[src/rtl/if_pkg.sv]
// Shared types and defaults for the instruction-fetch prefetch stage.
package if_pkg;

  localparam int unsigned IF_ADDR_W   = 32;
  localparam int unsigned IF_INSTR_W  = 32;
  localparam int unsigned IF_PC_STEP  = 4;
  localparam int unsigned IF_RESET_PC = 0;

  typedef enum logic [1:0] {
    IDLE = 2'd0,
    REQ  = 2'd1,
    DROP = 2'd2
  } fetch_state_t;

  // Default-width view of one prefetch entry: fetched word plus the PC after it.
  typedef struct packed {
    logic [IF_INSTR_W-1:0] instr;
    logic [IF_ADDR_W-1:0]  next_pc;
  } fetch_entry_t;

endpackage

[src/rtl/if_prefetch_stage_fifo.sv]
// First-word-fall-through FIFO with a flush that outranks push and pop.
module prefetch_fifo #(
  parameter  int unsigned WIDTH = 64,
  parameter  int unsigned DEPTH = 4,
  localparam int unsigned CNT_W = $clog2(DEPTH) + 1
) (
  input  logic             clk,
  input  logic             rst,
  input  logic             flush,
  input  logic             push,
  input  logic             pop,
  input  logic [WIDTH-1:0] wdata,
  output logic [WIDTH-1:0] rdata,
  output logic             full,
  output logic             empty,
  output logic [CNT_W-1:0] count
);

  localparam int unsigned PTR_W = $clog2(DEPTH);

  logic [WIDTH-1:0] mem [DEPTH];
  logic [PTR_W-1:0] wr_ptr;
  logic [PTR_W-1:0] rd_ptr;
  logic             do_push;
  logic             do_pop;

  assign empty   = (count == '0);
  assign full    = (count == CNT_W'(DEPTH));
  assign do_push = push && !flush;
  assign do_pop  = pop && !flush && !empty;
  assign rdata   = mem[rd_ptr];

  // Storage is cleared on reset so the head reads as zero before the first push.
  always_ff @(posedge clk or negedge rst) begin
    if (!rst) begin
      wr_ptr <= '0;
      rd_ptr <= '0;
      count  <= '0;
      for (int unsigned i = 0; i < DEPTH; i++) begin
        mem[i] <= '0;
      end
    end else if (flush) begin
      wr_ptr <= '0;
      rd_ptr <= '0;
      count  <= '0;
    end else begin
      if (do_push) begin
        mem[wr_ptr] <= wdata;
        wr_ptr      <= wr_ptr + PTR_W'(1);
      end
      if (do_pop) begin
        rd_ptr <= rd_ptr + PTR_W'(1);
      end
      count <= count + CNT_W'(do_push) - CNT_W'(do_pop);
    end
  end

  // Issue gating upstream guarantees a slot for every accepted fetch.
  assert property (@(posedge clk) disable iff (!rst) !(push && full))
    else $error("prefetch_fifo: push into full FIFO");

endmodule

[src/rtl/if_prefetch_stage.sv]
// Instruction-fetch stage: sequential req/ack fetcher feeding a prefetch FIFO, flushed on branches.
module if_prefetch_stage
  import if_pkg::*;
#(
  parameter  int unsigned       ADDR_W   = IF_ADDR_W,
  parameter  int unsigned       INSTR_W  = IF_INSTR_W,
  parameter  int unsigned       DEPTH    = 4,
  parameter  int unsigned       PC_STEP  = IF_PC_STEP,
  parameter  logic [ADDR_W-1:0] RESET_PC = ADDR_W'(IF_RESET_PC),
  localparam int unsigned       CNT_W    = $clog2(DEPTH) + 1
) (
  input  logic               clk,
  input  logic               rst,
  input  logic               freeze,
  input  logic               branch_taken,
  input  logic [ADDR_W-1:0]  branch_address,
  output logic               imem_req,
  output logic [ADDR_W-1:0]  imem_addr,
  input  logic               imem_ack,
  input  logic [INSTR_W-1:0] imem_rdata,
  output logic               valid_out,
  output logic [INSTR_W-1:0] instruction_out,
  output logic [ADDR_W-1:0]  pc_out,
  output logic [CNT_W-1:0]   fifo_count
);

  typedef struct packed {
    logic [INSTR_W-1:0] instr;
    logic [ADDR_W-1:0]  next_pc;
  } entry_t;

  fetch_state_t      state;
  logic [ADDR_W-1:0] fetch_pc;
  logic [ADDR_W-1:0] pc_inc;
  logic [CNT_W-1:0]  count;
  logic [CNT_W-1:0]  count_after;
  logic              push;
  logic              pop;
  logic              full;
  logic              empty;
  entry_t            wr_entry;
  entry_t            rd_entry;

  // Occupancy after this edge's push/pop decides whether another fetch may issue.
  always_comb begin
    pop         = !empty && !freeze && !branch_taken;
    push        = (state == REQ) && imem_ack && !branch_taken;
    count_after = count + CNT_W'(push) - CNT_W'(pop);
    pc_inc      = fetch_pc + ADDR_W'(PC_STEP);
    wr_entry    = '{instr: imem_rdata, next_pc: pc_inc};
  end

  // In DROP the stale address is held until the memory accepts it.
  always_ff @(posedge clk or negedge rst) begin
    if (!rst) begin
      state     <= IDLE;
      fetch_pc  <= RESET_PC;
      imem_req  <= 1'b0;
      imem_addr <= '0;
    end else begin
      case (state)
        IDLE: begin
          if (branch_taken) begin
            fetch_pc <= branch_address;
          end else if (!full || pop) begin
            imem_req  <= 1'b1;
            imem_addr <= fetch_pc;
            state     <= REQ;
          end
        end
        REQ: begin
          if (imem_ack) begin
            if (branch_taken) begin
              fetch_pc <= branch_address;
              imem_req <= 1'b0;
              state    <= IDLE;
            end else begin
              fetch_pc <= pc_inc;
              if (count_after < CNT_W'(DEPTH)) begin
                imem_addr <= pc_inc;
              end else begin
                imem_req <= 1'b0;
                state    <= IDLE;
              end
            end
          end else if (branch_taken) begin
            fetch_pc <= branch_address;
            state    <= DROP;
          end
        end
        DROP: begin
          if (branch_taken) begin
            fetch_pc <= branch_address;
          end
          if (imem_ack) begin
            imem_req <= 1'b0;
            state    <= IDLE;
          end
        end
        default: begin
          imem_req <= 1'b0;
          state    <= IDLE;
        end
      endcase
    end
  end

  prefetch_fifo #(
    .WIDTH($bits(entry_t)),
    .DEPTH(DEPTH)
  ) u_fifo (
    .clk  (clk),
    .rst  (rst),
    .flush(branch_taken),
    .push (push),
    .pop  (pop),
    .wdata(wr_entry),
    .rdata(rd_entry),
    .full (full),
    .empty(empty),
    .count(count)
  );

  assign valid_out       = !empty;
  assign instruction_out = rd_entry.instr;
  assign pc_out          = rd_entry.next_pc;
  assign fifo_count      = count;

endmodule

[config.mk]
export PLATFORM = asap7
export DESIGN_NAME = if_prefetch_stage
export DESIGN_NICKNAME = d
export VERILOG_FILES = /design/src/rtl/if_pkg.sv /design/src/rtl/if_prefetch_stage_fifo.sv /design/src/rtl/if_prefetch_stage.sv
export SDC_FILE = /design/constraint.sdc
export NUM_CORES = 1
export LEC_CHECK = 0
export BUFFER_PORTS_ARGS = -buffer_cell BUFx4_ASAP7_75t_R
export CAP_MARGIN = 20
export CORE_MARGIN = 0.75
export CORE_UTILIZATION = 48
export CORNER = BC
export CTS_BUF_LIST = BUFx8_ASAP7_75t_R
export DETAILED_ROUTE_END_ITERATION = 10
export PLACE_DENSITY = 0.7
export SKIP_LAST_GASP = 1
export SYNTH_ARGS = -nofsm -noshare
export SYNTH_HDL_FRONTEND = slang
export SYNTH_HIERARCHICAL = 1
export SYNTH_MINIMUM_KEEP_SIZE = 0
export SYNTH_SLANG_ARGS = --single-unit
[constraint.sdc]
# times in ps, capacitances in fF
create_clock -name clk -period 340 [get_ports clk]
set_clock_uncertainty 20 [all_clocks]
set_input_delay 0 -clock clk [delete_from_list [all_inputs] [get_ports clk]]
set_output_delay 0 -clock clk [all_outputs]
set_load 2 [all_outputs]
==> summary.md, run 1 <==
| Metric | Value |
|---|---|
| VDD IR-drop max | `5.26 mV` |
| First-pass GRT wire length | `11.6 mm` |
| Longest Clk Path Bufs | `3` |
| Worst Path Buf+Inv | `3` |
| Synth Register Bits | `330` |
| Starting Density | `0.484` |
| GP Congestion | `0.563` |
| Post-synthesis async set-or-reset flop share | `1.00` |
| Routed len/inst | `2.53 µm` |
| Tot GR Track Use | `0.134` |
| Max_cap viols | `0` |
| Core footprint | `593 µm²` |
| Final wirelength | `7.71 mm` |
| Vias | `24229` |
| Dpl hpwl | `4.17 mm` |
| WP data arrival | `323 ps` |
| Outcome | `complete, but fails checks` |
| Post-DR vias/cell | `7.94` |
| Clock insertion delay at the later pin of the skew report | `64 ps` |
| Failing checks | `setup timing` |
| Vias in the first global route | `21923` |
| Largest net degree at the start of global routing | `164` |
| Design Power | `6.00 mW` |
| Critical path peak fanout | `36` |
| CP endpoint kind | `output pin` |
| Crit-path slowest cell | `DFFASRHQNx1` |
| Min-Delay Path Class | `input port to flip-flop` |
| Root Driver | `BUFx8` |
| I/O pin cnt | `170` |
| Slew Viols, Final | `0` |
| Tcrit/Tclk final | `1.01` |
| M2 Routed Length | `2.58 mm` |
| Final Hold Fails | `0` |
| Mapped Area | `287 µm²` |
| Largest stage delay on the critical path | `63 ps` |
| Crit path time final | `343 ps` |
| Setup TNS | `-6.99 ps` |
| Fin util | `0.591` |
| CTS tree | `done` |
| Final setup viols | `3` |
| Congestion Overflow GR | `0` |
| Num CTS Buffers | `41` |
| Worst-path clk slew | `11 ps` |
| Top routing layer used | `M6` |
| Synth unique cells | `45` |
| Setup ws final | `-2.98 ps` |
| Post-placement cell count | `2571` |
| Worst relative slew slack | `0.402` |
| Worst-margin pin slew | `192 ps` |
| # DRC | `0` |
| PwrDens | `17100 nW/µm²` |
| Rows | `90` |
| Die area | `673 µm²` |
| Crit path cell chain | `BUFx24, BUFx24, OA211x2, AO21x1, BUFx4` |
| Crit path required time | `320 ps` |
| Initial DRC count | `699` |
| Startpoint Class | `flip-flop` |
| Mean Syn Cell Area | `0.139 µm²` |
| Fmax | `2920 MHz` |
| Top Family by Delay on Critical Path | `buffers and inverters` |
| CP dominant cell by count | `BUFx24` |
| Initial DRT Pass Iterations | `5` |
| Leak | `180 nW` |
| Dominant synthesized flop cell | `DFFASRHQNx1` |
| Port Buffers | `169` |
| Antenna-violating nets left | `0` |
| # Post-CTS Setup Buffers | `0` |
| Register area share after synthesis | `0.436` |
| M4 wire length | `989 µm` |
| Share of cells above drive strength 1 | `0.391` |
| N_diodes | `0` |
| CP Class | `flip-flop to output pin` |
| Gate Count Post-Synth | `2070` |
| # clock sinks | `330` |
| Die boundary width | `25.9 µm` |
| Area added between synthesis and finish | `22.2%` |
| Length of routed M3 wiring | `3.96 mm` |
| Die Y | `25.9 µm` |
| Non-Filler Instances | `3053` |
| Final Net Count | `2920` |
| CTS HTree Levels | `2` |
| Ys Warns | `33` |
==> tightest hold or removal path, cell delays in order <==
cell and delay (ps):
BUFx2 10, BUFx2 12, BUFx2 12, BUFx4 17
BUFx2 15, AND5x1 18, AO21x2 14
==> layout make-up <==
cell class / count / area [µm²]
fill: 3035 / 243
multi-input combinational: 1176 / 126
sequential: 330 / 125
timing repair buffer: 633 / 55.0
inverter: 338 / 14.9
tie: 330 / 14.4
clock buffer: 52 / 9.10
tap: 180 / 5.25
clock inverter: 14 / 0.948
==> through the flow <==
step           cell area [µm²]  setup WS [ps]  hold WS [ps]
5_1_grt                    350          -11.8          1.66
4_1_cts                    348           16.7         0.106
3_3_place_gp               308           22.8         -8.95
6_report                   350          -2.98          4.32
2_1_floorplan              301           1.61         -36.9
3_5_place_dp               308           18.0         -7.30
==> metal layers <==
| metal | track usage | up-vias |
|---|---|---|
| M7 | 0 | - |
| M6 | 0 | 0 |
| M5 | 0.0244 | 2 |
| M4 | 0.0264 | 242 |
| M3 | 0.285 | 2209 |
| M2 | 0.313 | 13225 |
| M1 | - | 8551 |
==> cells in the mapped netlist, types with 10 or more instances <==
library cell,instances,area share
OA211x2,73,0.030
OR5x1,67,0.027
AND2x2,29,0.0088
BUFx3,22,0.0067
NAND2x1,71,0.022
OR3x1,18,0.0055
AND3x1,11,0.0034
OA21x2,85,0.030
XNOR2x2,26,0.015
AO21x1,195,0.059
BUFx6f,13,0.0066
AO21x2,180,0.064
AOI21x1,18,0.0073
OAI21x1,10,0.0041
AOI211x1,28,0.017
AO32x1,14,0.0057
OR4x1,14,0.0050
AND5x1,193,0.078
NOR2x1,82,0.025
DFFASRHQNx1,330,0.44
INVx1,332,0.051
BUFx2,169,0.043
BUFx12f,18,0.016
==> what timing repair did <==
item | 4_1_cts | 5_1_grt
setup endpoints to repair | 0 | 21
hold buffers | 407 | 0
endpoints found under the hold margin | 497 | 0
==> report_power, final <==
group | leakage [nW] | switching, mW | total, mW | internal [mW]
clock network | 8.28 | 0.544 | 1.24 | 0.700
registers | 35.2 | 0.259 | 1.98 | 1.72
logic | 136 | 1.34 | 2.77 | 1.44
==> cell families after synthesis <==
kind of cell             share of synthesized area
buffers and inverters                        0.126
adder cells (fa/ha/maj)                   0.000712
AO/OA/AOI/OAI                                0.233
flip-flops                                   0.436
XOR/XNOR                                    0.0204
AND/OR/NAND/NOR                              0.184
other                                     0.000305
==> layout by cell type (no fill, tap or decap), drive strengths merged, types with 8 or more instances in the layout <==
cell       instances
DFFASRHQN        330
INV              351
OA211             73
NOR2              82
AOI211            28
OAI21             10
XNOR2             32
OR5               67
AO22               8
OR2                9
BUF              685
AND2              29
AO32              14
OR3               23
TIEHI            330
AO21             375
NAND2             71
AND3              11
OR4               16
AO221              8
OA21              85
AOI21             18
AND5             193
==> registers in the layout, indices dropped and copies added, names as in the netlist <==
| name | flops |
|---|---|
| state | 2 |
| imem_addr | 32 |
| fetch_pc | 32 |
| u_fifo/rd_ptr | 2 |
| imem_req | 1 |
| u_fifo/mem | 256 |
| u_fifo/wr_ptr | 2 |
| u_fifo/count | 3 |
==> final timing paths <==
kind	start	endpoint	slack (ps)	depth (start not counted)
worst max-delay path	u_fifo/rd_ptr[0]	instruction_out[18]	-3	5
worst min-delay path	imem_rdata[7]	u_fifo/mem[167]	4	7
worst max register to register	u_fifo/count[0]	u_fifo/count[2]	12	11
worst min register to register	fetch_pc[1]	imem_addr[1]	21	1
max in group asynchronous	rst	u_fifo/mem[215]	191	9
min in group asynchronous	rst	u_fifo/mem[82]	13	8
No activity file was read; power rests on OpenSTA's default activity.
==> run 2: changes to the inputs <==
--- a/config.mk
+++ b/config.mk
@@ -12,7 +12,9 @@
 export CORNER = BC
 export CTS_BUF_LIST = BUFx8_ASAP7_75t_R
 export DETAILED_ROUTE_END_ITERATION = 10
+export GPL_ROUTABILITY_DRIVEN = 0
 export PLACE_DENSITY = 0.7
+export REMOVE_ABC_BUFFERS = 1
 export SKIP_LAST_GASP = 1
 export SYNTH_ARGS = -nofsm -noshare
 export SYNTH_HDL_FRONTEND = slang
==> summary.md, run 2 (synthesis gave the netlist of run 1 again) <==
| Metric | Value |
|---|---|
| Most common cell after layout, fill and taps aside | `BUFx2` |
| Final Net Count | `2917 (-0.10%)` |
| Die area | `673 µm² (unchanged)` |
| Final setup viols | `0 (-3)` |
| I/O pin cnt | `170 (unchanged)` |
| CP Class | `flip-flop to flip-flop` |
| Leak | `175 nW (-2.5%)` |
| Dpl cell area | `309 µm² (+0.31%)` |
| CTS tree | `done` |
| Post-placement cell count | `2577 (+0.23%)` |
| Fin util | `0.588 (-0.00275)` |
| Flop pwr share | `0.329 (about the same)` |
| Port Buffers | `169 (unchanged)` |
| Vias in the first global route | `21953 (+0.14%)` |
| Root Driver | `BUFx8` |
| CP endpoint kind | `flip-flop` |
| Length of routed M3 wiring | `3.92 mm (-0.81%)` |
| Startpoint Class | `flip-flop` |
| # DRC | `0 (unchanged)` |
| VDD IR-drop max | `5.00 mV (-4.9%)` |
| Sw power | `2.14 mW (+0.12%)` |
| WP data arrival | `366 ps (+43 ps)` |
| Num CTS Buffers | `39 (-4.9%)` |
| Fmax | `3000 MHz (+2.7%)` |
| Worst r2r dst | `u_fifo/count[2]` |
| Clk pwr share | `0.206 (about the same)` |
| R2R Setup Slk | `6 ps (-6 ps)` |
| Design Power | `6.01 mW (+0.25%)` |
| Dpl hpwl | `4.33 mm (+3.8%)` |
| CP dominant cell by count | `INVx1` |
| Worst-margin pin slew | `189 ps (-2.79 ps)` |
| Max_cap viols | `0 (unchanged)` |
| WHS | `3.60 ps (-0.720 ps)` |
| Crit path time final | `334 ps (-9.14 ps)` |
| Design area | `349 µm² (-0.47%)` |
| Largest register by flop count | `u_fifo/mem` |
| Worst-path clk slew | `11 ps (about the same)` |
| Core footprint | `593 µm² (unchanged)` |
| Min-Delay Path Class | `input port to flip-flop` |
| Congestion Overflow GR | `0 (unchanged)` |
| R2R cell count | `11 (unchanged)` |
| PwrDens | `17200 nW/µm² (+0.72%)` |
| Die boundary width | `25.9 µm (unchanged)` |
| DP Worst Slack | `14.9 ps (-3.07 ps)` |
| Final wirelength | `7.69 mm (-0.23%)` |
| Vias | `24311 (+0.34%)` |
| Rows | `90 (unchanged)` |
| Longest Clk Path Bufs | `3 (unchanged)` |
| Crit path from | `u_fifo/count[0]` |
| Setup ws final | `6.16 ps (+9.14 ps)` |
| Biggest regs | `u_fifo/mem x256, fetch_pc x32, imem_addr x32` |
| Non-Filler Instances | `3051 (-0.066%)` |
| Largest stage delay on the critical path | `55 ps (-9 ps)` |
| Clock insertion delay at the later pin of the skew report | `65 ps (about the same)` |
| Tcrit/Tclk final | `0.982 (-0.0269)` |
| Crit-path slowest cell | `DFFASRHQNx1` |
| Share of cells above drive strength 1 | `0.393 (+0.00201)` |
| Comb pwr share | `0.465 (+0.003)` |
| Unrepaired setup endpoints after global routing | `no` |
| Crit path required time | `372 ps (+52 ps)` |
| M2 Routed Length | `2.55 mm (-1.1%)` |
| First-pass GRT wire length | `11.7 mm (+0.53%)` |
| CTS HTree Levels | `2 (unchanged)` |
| Post-DR vias/cell | `7.97 (+0.40%)` |
| Die Y | `25.9 µm (unchanged)` |
| Routed len/inst | `2.52 µm (-0.17%)` |
| Reg-to-reg startpoint | `u_fifo/count[0]` |
| Sw Ratio | `0.357 (-0.000455)` |
| Area added between synthesis and finish | `21.6%` |
| Crit path to | `u_fifo/count[2]` |
| Initial DRC count | `693 (-0.86%)` |
| Outcome | `completed` |
| # clock sinks | `330 (unchanged)` |
| Critical path peak fanout | `8 (-78%)` |
| Final Hold Fails | `0 (unchanged)` |
| Worst relative slew slack | `0.410 (+0.00872)` |
| # Post-CTS Setup Buffers | `0 (unchanged)` |
| N_diodes | `0 (unchanged)` |
| Largest net degree at the start of global routing | `198 (+21%)` |
| Antenna-violating nets left | `0 (unchanged)` |
| Setup TNS | `0 ps (+6.99 ps)` |
| Max reg flops | `256 (unchanged)` |
| Tot GR Track Use | `0.135 (+0.00119)` |
| Starting Density | `0.484 (unchanged)` |
| Most frequent cells in the layout | `BUFx2 (408), INVx1 (340), DFFASRHQNx1 (330), TIEHIx1 (330), AO21x1 (195)` |
| Initial DRT Pass Iterations | `4 (-1)` |
| Crit path cell chain | `NAND3x1, INVx1, OR3x2, INVx1, INVx1, OR3x1, OR2x2, FAx1, XNOR2x2, XNOR2x2, AND2x2` |
| Slew Viols, Final | `0 (unchanged)` |
| Internal | `3.87 mW (+0.32%)` |
| M4 wire length | `1.04 mm (+5.6%)` |
==> run 2: final cells by class <==
| type | instances | area [µm²] |
|---|---|---|
| repair buffers | 632 | 53.6 |
| clock inverters | 13 | 0.656 |
| multi-input cells | 1176 | 126 |
| flip-flops and latches | 330 | 125 |
| tie cells | 330 | 14.4 |
| fillers | 3079 | 244 |
| clock buffers | 52 | 9.10 |
| inverters | 338 | 15.0 |
| well taps | 180 | 5.25 |
==> run 2: worst max-delay path: cells and delay by family, from the launching register on <==
kind          cells  cell delay [ps]
xor+xnor          2               50
flops             1               55
buf+inv           3               52
simple gates      5              119
fa+ha+maj         1               21
==> run 2: how the worst min path moves through the flow <==
stage / from / to / slack, ps / cells after the start
floorplan: rst / fetch_pc[0] / -37 / 0
global placement: rst / u_fifo/mem[62] / -18 / 1
detailed placement: rst / u_fifo/mem[62] / -18 / 1
CTS: rst / u_fifo/mem[62] / 0.2 / 6
global route: imem_rdata[28] / u_fifo/mem[252] / 1 / 7
finish: imem_rdata[28] / u_fifo/mem[252] / 4 / 7
==> run 2: per-layer routing <==
| metal | global-route usage | vias up | part of all wire |
|---|---|---|---|
| M1 | - | 8547 | - |
| M2 | 0.318 | 13438 | 0.33 |
| M3 | 0.286 | 2107 | 0.51 |
| M4 | 0.0279 | 219 | 0.14 |
| M5 | 0.0225 | 0 | 0.022 |
| M6 | 0 | 0 | 0 |
| M7 | 0 | - | 0 |
==> run 2: what timing repair did <==
item                       CTS  global route
resized for setup            0             1
hold endpoints to repair   498             1
hold buffers               407             1
setup endpoints to repair    0             1
==> run 2: power groups by stage <==
stage,Clock [mW],Sequential (mW),Combinational (mW)
after floorplan,0,2.03,1.76
after detailed placement,0,2.00,2.55
after CTS,1.23,1.98,2.77
after global placement,0,2.00,2.53
after global routing,1.28,2.00,2.90
final,1.24,1.98,2.80
==> run 3: changes to the inputs <==
--- a/config.mk
+++ b/config.mk
@@ -8,13 +8,15 @@
 export BUFFER_PORTS_ARGS = -buffer_cell BUFx4_ASAP7_75t_R
 export CAP_MARGIN = 20
 export CORE_MARGIN = 0.75
-export CORE_UTILIZATION = 48
+export CORE_UTILIZATION = 45
 export CORNER = BC
 export CTS_BUF_LIST = BUFx8_ASAP7_75t_R
+export CTS_CLUSTER_DIAMETER = 20
 export DETAILED_ROUTE_END_ITERATION = 10
 export GPL_ROUTABILITY_DRIVEN = 0
-export PLACE_DENSITY = 0.7
+export PLACE_DENSITY = 0.67
 export REMOVE_ABC_BUFFERS = 1
+export SETUP_SLACK_MARGIN = 50.0
 export SKIP_LAST_GASP = 1
 export SYNTH_ARGS = -nofsm -noshare
 export SYNTH_HDL_FRONTEND = slang
==> summary.md, run 3 (synthesis gave the netlist of run 1 again) <==
| Metric | Value |
|---|---|
| Outcome | `complete, but fails checks` |
| Failing checks | `hold timing` |
| Congestion Overflow GR | `0 (unchanged)` |
| Starting Density | `0.453 (-0.0306)` |
| CP endpoint kind | `flip-flop` |
| Comb pwr share | `0.462 (-0.003)` |
| Critical path peak fanout | `102 (+94)` |
| First-pass GRT wire length | `11.9 mm (+1.9%)` |
| Routed len/inst | `2.54 µm (+0.92%)` |
| Non-Filler Instances | `3131 (+2.6%)` |
| Crit path to | `u_fifo/mem[105]` |
| Dpl cell area | `310 µm² (+0.42%)` |
| Max_cap viols | `0 (unchanged)` |
| Crit path time final | `311 ps (-22.8 ps)` |
| Worst-margin pin slew | `242 ps (+53.2 ps)` |
| CTS HTree Levels | `2 (unchanged)` |
| # DRC | `0 (unchanged)` |
| Longest Clk Path Bufs | `3 (unchanged)` |
| Vias in the first global route | `21828 (-0.57%)` |
| Final setup viols | `0 (unchanged)` |
| Port Buffers | `169 (unchanged)` |
| Root Driver | `BUFx8` |
| Vias | `24214 (-0.40%)` |
| Worst r2r dst | `u_fifo/mem[172]` |
| Flop pwr share | `0.324 (-0.005)` |
| Clk pwr share | `0.214 (+0.008)` |
| Design area | `357 µm² (+2.3%)` |
| R2R cell count | `7 (-4)` |
| Slew Viols, Final | `0 (unchanged)` |
| Sw power | `2.19 mW (+2.0%)` |
| Final Net Count | `2938 (+0.72%)` |
| Crit path from | `branch_taken` |
| Clock insertion delay at the later pin of the skew report | `66 ps (about the same)` |
| Dpl hpwl | `4.41 mm (+2.0%)` |
| PwrDens | `17000 nW/µm² (-1.2%)` |
| CP Class | `input port to flip-flop` |
| Largest net degree at the start of global routing | `195 (-1.5%)` |
| Post-placement cell count | `2626 (+1.9%)` |
| Post-DR vias/cell | `7.73 (-2.9%)` |
| Area occupied by multi-input gates | `128 µm² (+1.5%)` |
| Register area | `125 µm² (unchanged)` |
| R2R Setup Slk | `33 ps (+26 ps)` |
| Rows | `93 (+3.3%)` |
| Fillers | `3354 (+8.9%)` |
| M4 wire length | `1.03 mm (-0.96%)` |
| # clock sinks | `330 (unchanged)` |
| Die boundary width | `26.7 µm (+3.1%)` |
| Final Hold Fails | `3 (+3)` |
| Tot GR Track Use | `0.129 (-0.00531)` |
| Core footprint | `633 µm² (+6.8%)` |
| Crit path required time | `370 ps (-2 ps)` |
| Antenna-violating nets left | `0 (unchanged)` |
| Fmax | `3210 MHz (+7.3%)` |
| M2 Routed Length | `2.74 mm (+7.5%)` |
| Unrepaired setup endpoints after global routing | `yes` |
| WHS | `-4.61 ps (-8.21 ps)` |
| Setup TNS | `0 ps (unchanged)` |
| DP Worst Slack | `15.8 ps (+0.832 ps)` |
| Die Y | `26.7 µm (+3.1%)` |
| Design Power | `6.08 mW (+1.1%)` |
| Most common cell after layout, fill and taps aside | `BUFx2` |
| Worst-path clk slew | `11 ps (about the same)` |
| Min-Delay Path Class | `input port to asynchronous set/reset pin` |
| Biggest regs | `u_fifo/mem x256, fetch_pc x32, imem_addr x32` |
| Internal | `3.89 mW (+0.62%)` |
| Tcrit/Tclk final | `0.915 (-0.0670)` |
| Worst relative slew slack | `0.244 (-0.166)` |
| Sw Ratio | `0.360 (+0.00311)` |
| Num CTS Buffers | `41 (+5.1%)` |
| Startpoint Class | `input port` |
| Fin util | `0.563 (-0.0245)` |
| Initial DRT Pass Iterations | `4 (unchanged)` |
| Max reg flops | `256 (unchanged)` |
| Most frequent cells in the layout | `BUFx2 (388), INVx1 (337), DFFASRHQNx1 (330), TIEHIx1 (330), AO21x1 (195)` |
| Largest register by flop count | `u_fifo/mem` |
| WP data arrival | `341 ps (-25 ps)` |
| I/O pin cnt | `170 (unchanged)` |
| Initial DRC count | `610 (-12%)` |
| CTS tree | `done` |
| VDD IR-drop max | `5.37 mV (+7.5%)` |
| Share of cells above drive strength 1 | `0.404 (+0.0112)` |
| Die area | `715 µm² (+6.3%)` |
| Final wirelength | `7.97 mm (+3.6%)` |
| Area added between synthesis and finish | `24.4%` |
| Setup ws final | `28.9 ps (+22.8 ps)` |
| N_diodes | `0 (unchanged)` |
| Leak | `184 nW (+5.4%)` |
| Length of routed M3 wiring | `4.03 mm (+2.6%)` |
| Reg-to-reg startpoint | `state[1]` |
-- run 3: worst min-delay path by stage --
stage / start / end
floorplan: rst / fetch_pc[0]
global placement: rst / fetch_pc[1]
detailed placement: rst / imem_addr[1]
CTS: rst / fetch_pc[1]
global route: rst / fetch_pc[1]
finish: rst / fetch_pc[1]
-- run 3: what timing repair did --
action                     CTS  global route
setup buffers                9            26
cloned                       1             7
setup endpoints to repair  322           316
hold endpoints to repair   505             0
resized for setup            7            36
hold buffers               388             0
pin swaps                   18            20
-- run 3: final cells by class --
type / count / share of cell area
Multi-Input combinational cell: 1178 / 0.358
Sequential cell: 330 / 0.351
Timing Repair Buffer: 649 / 0.160
Inverter: 338 / 0.0422
Tie cell: 330 / 0.0405
Clock buffer: 55 / 0.0270
Tap cell: 233 / 0.0190
Clock inverter: 18 / 0.00262
-- run 3: layer usage --
metal  vias to the layer above  track usage  share of wire
M2                       13356        0.311           0.34
M1                        8597            -              -
M3                        2058        0.272           0.51
M7                           -            0              0
M4                         201       0.0293           0.13
M5                           2       0.0186          0.020
M6                           0            0        0.00038
-- run 3: power by group through the flow --
stage          Clock [mW]  Sequential [mW]  Combinational [mW]
4_1_cts              1.30             1.97                2.73
5_1_grt              1.35             1.99                2.92
3_3_place_gp            0             2.00                2.54
2_1_floorplan           0             2.03                1.76
3_5_place_dp            0             2.00                2.56
6_report             1.30             1.97                2.81
-- run 3: worst max-delay path: stages --
cell and delay, ps:
BUFx2 11, BUFx2 12, BUFx2 12, BUFx4 24, BUFx3 37, INVx3 44, BUFx24 31, AND5x1 45
BUFx2 15, AO21x2 11, BUFx2 12
